File: src/rtl/sorted_list_reader.sv
// -----------------------------------------------------------------------------
// sorted_list_reader
//
// Read-side consumer of the frequency sorter's flat output arrays. When
// sorted_done is seen in IDLE the ascending {frequency, symbol} list is copied
// into a local snapshot. One cycle later the snapshot is scanned to count the
// non-zero entries and to flag any ordering violation. The non-zero pairs are
// then streamed, lowest frequency first, over a valid/ready handshake.
//
// Ports
//   clk                      clock, all logic on posedge
//   reset                    asynchronous, active-high
//   sorted_frequencies_flat  entry i at [i*FREQ_WIDTH +: FREQ_WIDTH]
//   sorted_symbol_flat       entry i at [i*SYMBOL_WIDTH +: SYMBOL_WIDTH]
//   sorted_done              level; arrays valid while high
//   out_symbol / out_freq    current pair (zero outside EMIT)
//   out_valid / out_ready    stream handshake
//   out_last                 current pair is the final non-zero entry
//   active_count             number of non-zero entries in the snapshot
//   sort_error               snapshot was not ascending
//   busy                     high while counting or emitting
//   list_done                high once the list has been fully streamed
// -----------------------------------------------------------------------------
module sorted_list_reader #(
    parameter int SYMBOLS      = 16,
    parameter int FREQ_WIDTH   = 32,
    parameter int SYMBOL_WIDTH = 5,
    localparam int CNT_W       = $clog2(SYMBOLS + 1)
) (
    input  logic                            clk,
    input  logic                            reset,
    input  logic [SYMBOLS*FREQ_WIDTH-1:0]   sorted_frequencies_flat,
    input  logic [SYMBOLS*SYMBOL_WIDTH-1:0] sorted_symbol_flat,
    input  logic                            sorted_done,
    output logic [SYMBOL_WIDTH-1:0]         out_symbol,
    output logic [FREQ_WIDTH-1:0]           out_freq,
    output logic                            out_valid,
    input  logic                            out_ready,
    output logic                            out_last,
    output logic [CNT_W-1:0]                active_count,
    output logic                            sort_error,
    output logic                            busy,
    output logic                            list_done
);

    // Width of a plain array index; idx itself carries one extra bit so it
    // can hold SYMBOLS - active_count when the list is empty.
    localparam int IDX_W = (SYMBOLS > 1) ? $clog2(SYMBOLS) : 1;

    typedef enum logic [1:0] {
        IDLE  = 2'd0,
        COUNT = 2'd1,
        EMIT  = 2'd2,
        DONE  = 2'd3
    } state_t;

    state_t state;
    state_t next_state;

    logic [FREQ_WIDTH-1:0]   freq_snap [SYMBOLS];
    logic [SYMBOL_WIDTH-1:0] sym_snap  [SYMBOLS];
    logic [CNT_W-1:0]        idx;
    logic [IDX_W-1:0]        rd_idx;
    logic [CNT_W-1:0]        nz_count;
    logic                    order_bad;

    assign rd_idx = idx[IDX_W-1:0];

    // Scan of the registered snapshot; only consumed in COUNT.
    always_comb begin
        nz_count  = '0;
        order_bad = 1'b0;
        for (int i = 0; i < SYMBOLS; i++) begin
            if (freq_snap[i] != '0) begin
                nz_count = nz_count + CNT_W'(1);
            end
        end
        for (int i = 0; i < SYMBOLS - 1; i++) begin
            if (freq_snap[i] > freq_snap[i+1]) begin
                order_bad = 1'b1;
            end
        end
    end

    always_ff @(posedge clk or posedge reset) begin
        if (reset) begin
            state <= IDLE;
        end else begin
            state <= next_state;
        end
    end

    always_comb begin
        next_state = state;
        out_valid  = 1'b0;
        out_last   = 1'b0;
        out_symbol = '0;
        out_freq   = '0;
        busy       = 1'b0;
        list_done  = 1'b0;
        case (state)
            IDLE: begin
                if (sorted_done) begin
                    next_state = COUNT;
                end
            end
            COUNT: begin
                busy       = 1'b1;
                next_state = (nz_count != '0) ? EMIT : DONE;
            end
            EMIT: begin
                busy       = 1'b1;
                out_valid  = 1'b1;
                out_symbol = sym_snap[rd_idx];
                out_freq   = freq_snap[rd_idx];
                out_last   = (idx == CNT_W'(SYMBOLS - 1));
                if (out_ready && out_last) begin
                    next_state = DONE;
                end
            end
            DONE: begin
                list_done = 1'b1;
                // Wait for sorted_done to drop so one assertion yields one list.
                if (!sorted_done) begin
                    next_state = IDLE;
                end
            end
            default: next_state = IDLE;
        endcase
    end

    always_ff @(posedge clk or posedge reset) begin
        if (reset) begin
            for (int i = 0; i < SYMBOLS; i++) begin
                freq_snap[i] <= '0;
                sym_snap[i]  <= '0;
            end
            idx          <= '0;
            active_count <= '0;
            sort_error   <= 1'b0;
        end else begin
            case (state)
                IDLE: begin
                    if (sorted_done) begin
                        for (int i = 0; i < SYMBOLS; i++) begin
                            freq_snap[i] <= sorted_frequencies_flat[i*FREQ_WIDTH +: FREQ_WIDTH];
                            sym_snap[i]  <= sorted_symbol_flat[i*SYMBOL_WIDTH +: SYMBOL_WIDTH];
                        end
                    end
                end
                COUNT: begin
                    active_count <= nz_count;
                    sort_error   <= order_bad;
                    // Zero entries sit at the low indices, so the non-zero tail
                    // starts at SYMBOLS - count. nz_count <= SYMBOLS: no wrap.
                    idx          <= CNT_W'(SYMBOLS) - nz_count;
                end
                EMIT: begin
                    if (out_ready) begin
                        idx <= idx + CNT_W'(1);
                    end
                end
                default: ;
            endcase
        end
    end

endmodule
File: config.mk
export PLATFORM = asap7
export DESIGN_NAME = sorted_list_reader
export DESIGN_NICKNAME = d
export VERILOG_FILES = /design/src/rtl/sorted_list_reader.sv
export SDC_FILE = /design/constraint.sdc
export NUM_CORES = 2
export LEC_CHECK = 0
export ABC_AREA = 1
export ABC_CLOCK_PERIOD_IN_PS = 2140
export BUFFER_PORTS_ARGS = -buffer_cell BUFx2_ASAP7_75t_R
export CORE_MARGIN = 1
export CORE_UTILIZATION = 54
export CORNER = TC
export DETAILED_ROUTE_END_ITERATION = 7
export MAX_ROUTING_LAYER = M5
export PLACE_DENSITY = 0.79
export SYNTH_ARGS = -nofsm -noshare
export SYNTH_HDL_FRONTEND = slang
export SYNTH_SLANG_ARGS = --single-unit
File: constraint.sdc
# times in ps, capacitances in fF
create_clock -name clk -period 2140 [get_ports clk]
set_input_delay 428 -clock clk [delete_from_list [all_inputs] [get_ports clk]]
set_output_delay 428 -clock clk [all_outputs]
set_load 1 [all_outputs]
==> key figures <==
Clocking
  – Worst skew pair latency: 105 ps
  – CTS root buf: BUFx8
  – Clock-pin slew on the worst setup and hold paths: 17 ps
  – Hold buffers post-CTS: 0
  – CTS buffer count: 36
  – Setup bufs post-CTS: 0
  – Sink Count: 605
  – H-tree depth: 2
  – Max clock buf depth: 3
  – CTS tree: done
  – Post-cts sizing count: 0

Logic synthesis
  – Top cells by area, synth: DFFASRHQNx1 34%, AO21x1 19%, NOR2x1 13%
  – Most frequent cell after synthesis: AO21x1
  – Post-Syn Instances: 5690
  – Post-synth top cells: 1490 x AO21x1, 1025 x NOR2x1, 645 x INVx1
  – Netlist cell types: 40
  – Top-area cell type share of the netlist area: 33.7%
  – Ys async rst share: 100%
  – Seq/Total Area, Yosys: 33.7%
  – Area leader, netlist: DFFASRHQNx1
  – Yosys warns: 1
  – Syn avg cell area: 0.120 um2
  – Flops & latches, synth: 605
  – Syn Std Cell Area: 681 um2
  – Most used flip-flop cell after synthesis: DFFASRHQNx1

Final layout
  – Final #Nets: 7130
  – Syn-to-layout area delta: 9.61%
  – Share of layout cells above drive strength 1: 18.8%
  – Non-Filler Instances: 6881
  – N_diodes: 0

Pwr
  – Combinational Power Share: 59.4%
  – Switching part of the total power: 47.2%
  – Max VDD drop: 2.33 mV
  – PD cells: 4040 mW/mm2
  – Power share of the clock group: 8.8%
  – P_sw: 1.42 mW
  – Pleak: 479 nW
  – Sequential Power Share: 31.8%
  – Pint: 1.59 mW

Worst hold path
  – Hold Crit Class: reg2reg

Route
  – M3 WL: 9660 um
  – Routed Antenna Nets: 0
  – Vias/cell: 8.45
  – Detailed Routing Iterations Pass 1: 5
  – WL M2: 6810 um
  – M4 routed WL: 4480 um
  – Avg WL per Cell: 3.23 um
  – Highest metal used: M5
  – DRC: 0
  – Detailed Route Iter0 Violations: 2045
  – Via count: 58120
  – Routed wire length: 22300 um

STA
  – RSZ-0062 raised after global routing: false
  – Fmax: 0.894 GHz
  – Relative slew slack: -10.5%
  – Clock skew: 12.3 ps
  – Min Hold Slack: 57.9 ps
  – Final Hold Fails: 0
  – Setup_tns: 0 ps
  – Final min period: 1118 ps
  – Final Max Tran Viols: 119
  – Least-Margin Pin Slew: 354 ps
  – Final setup viols: 0
  – Final Cycle Share: 52.2%

Floorplanning
  – Area of the core: 0.00125 mm2
  – Die area: 0.00141 mm2
  – Cell Rows: 131
  – Die Width: 37.5 um
  – Die height: 37.5 um
  – Ports: 643
  – Initial core utilization: 54.3%

Setup path
  – CP bufs+invs: 4
  – FF-to-FF setup slack: 1043 ps
  – Critical path endpoint category: primary output
  – Crit path max-delay family: buffers and inverters
  – Critical Path Most Common Cell: AO21x1
  – Critical path's slowest cell: BUFx10
  – Critical path fanouts, max: 108
  – CP max stage delay: 78 ps
  – CP Data Required Time: 1712 ps
  – Critical-path cell list: INVx4 > BUFx10 > BUFx24 > AO21x1 > AO21x1 > OA21x2 > AO221x1 > AOI21x1 > BUFx2
  – CP arrival: 690 ps
  – Worst setup SP type: flip-flop
  – Crit path kind: reg2out

GRT
  – All-Layer GR Usage: 23.8%
  – First-pass GRT wire length: 31000 um
  – Overflow after GRT: 0
  – Largest net degree at the start of global routing: 195
  – Vias in the first global route: 49486

Placement
  – Routability cong.: 0.778
  – Port Buffers: 642
  – DP Cell Count: 6813
  – Hpwl dp: 17400 um

Outcome
  – Failing checks: max-slew violations
  – Outcome: complete, but fails checks

Job
  – Max-Cap Viols: 0
==> per-stage QoR <==
step	power, mW	util, %	cell area (um2)	setup slack, ps
CTS	2.95	59.4	745	1057
floorplan	2.47	-	708	18.8
global placement	2.67	58.1	729	1081
detailed placement	2.69	58.1	729	1063
finish	3.01	59.5	747	1022
global route	3.08	59.5	747	1019
==> final timing paths <==
path | startpoint | to | cells past startpoint
min in group asynchronous | reset | sym_snap[27]$_DFFE_PP0P_ | 2
max | idx[0]$_DFFE_PP0P_ | out_freq[4] | 9
min | active_count[4]$_DFFE_PP0P_ | active_count[4]$_DFFE_PP0P_ | 1
min reg2reg | active_count[4]$_DFFE_PP0P_ | active_count[4]$_DFFE_PP0P_ | 1
max in group asynchronous | reset | freq_snap[209]$_DFFE_PP0P_ | 5
max reg2reg | freq_snap[471]$_DFFE_PP0P_ | idx[3]$_DFFE_PP0P_ | 29
==> cells in the final DEF, fill, tap and decap left out, types with 8 or more instances in the layout <==
cell type,instances
AO21x1,1490
NOR2x1,1025
BUFx2,646
INVx1,640
DFFASRHQNx1,605
TIEHIx1,605
NAND2x1,240
XNOR2x2,106
AND4x1,102
AND2x2,101
AOI21x1,99
OA21x2,92
AND3x1,79
OR3x1,61
AO22x1,60
OA211x2,58
AO221x1,55
OAI21x1,51
AND5x1,51
MAJx2,44
OR4x1,36
AOI22x1,33
BUFx16f,33
NAND2x2,32
XOR2x2,28
OR5x1,26
BUFx3,18
AO32x1,16
OAI22x1,10
AOI221x1,10
BUFx8,10
NOR2x2,9
NOR3x1,8
OR2x2,8
BUFx10,8
==> worst register-to-register path: cells and delay by family (launching register included) <==
family,cells,stage delay [ps]
adder cells (fa/ha/maj),5,394
AND/OR/NAND/NOR,10,204
XOR/XNOR,5,194
buffers and inverters,7,137
flip-flops,1,102
AO/OA/AOI/OAI,2,41
==> logic make-up after synthesis <==
logic type      after synthesis  share of synthesized area, %
compound gates             1985                          28.2
buf+inv                    1127                          9.86
fa+ha+maj                    51                          1.06
simple gates               1787                          24.1
xor+xnor                    134                          3.15
flops                       605                          33.7
other cells                   1                       0.00642
==> power groups by stage <==
| stage | Clock (mW) | Sequential [mW] | Combinational [mW] |
|---|---|---|---|
| after detailed placement | 0 | 0.948 | 1.74 |
| after floorplan | 0 | 0.740 | 1.73 |
| after CTS | 0.263 | 0.943 | 1.74 |
| final | 0.264 | 0.958 | 1.79 |
| after global routing | 0.273 | 0.963 | 1.84 |
| after global placement | 0 | 0.942 | 1.73 |
==> state kept, by name, indices dropped and copies added (netlist names) <==
| name | count |
|---|---|
| freq_snap | 512 |
| sym_snap | 80 |
| active_count | 5 |
| idx | 5 |
| state | 2 |
| sort_error | 1 |
==> cell type report <==
| type | count | area (um2) |
|---|---|---|
| fillers | 6780 | 508 |
| multi-input cells | 3957 | 385 |
| flip-flops and latches | 605 | 229 |
| repair buffers | 676 | 52.2 |
| inverters | 646 | 28.4 |
| tie cells | 605 | 26.5 |
| clock buffers | 50 | 13.2 |
| well taps | 328 | 9.56 |
| clock inverters | 14 | 2.73 |
==> routing by layer <==
layer	vias up	global-route usage [%]
M1	20047	-
M2	30819	42.0
M3	6401	33.2
M4	853	9.30
M5	0	6.17
M6	0	-
M7	-	-
Note: power is estimated with default switching activity, not from simulation.
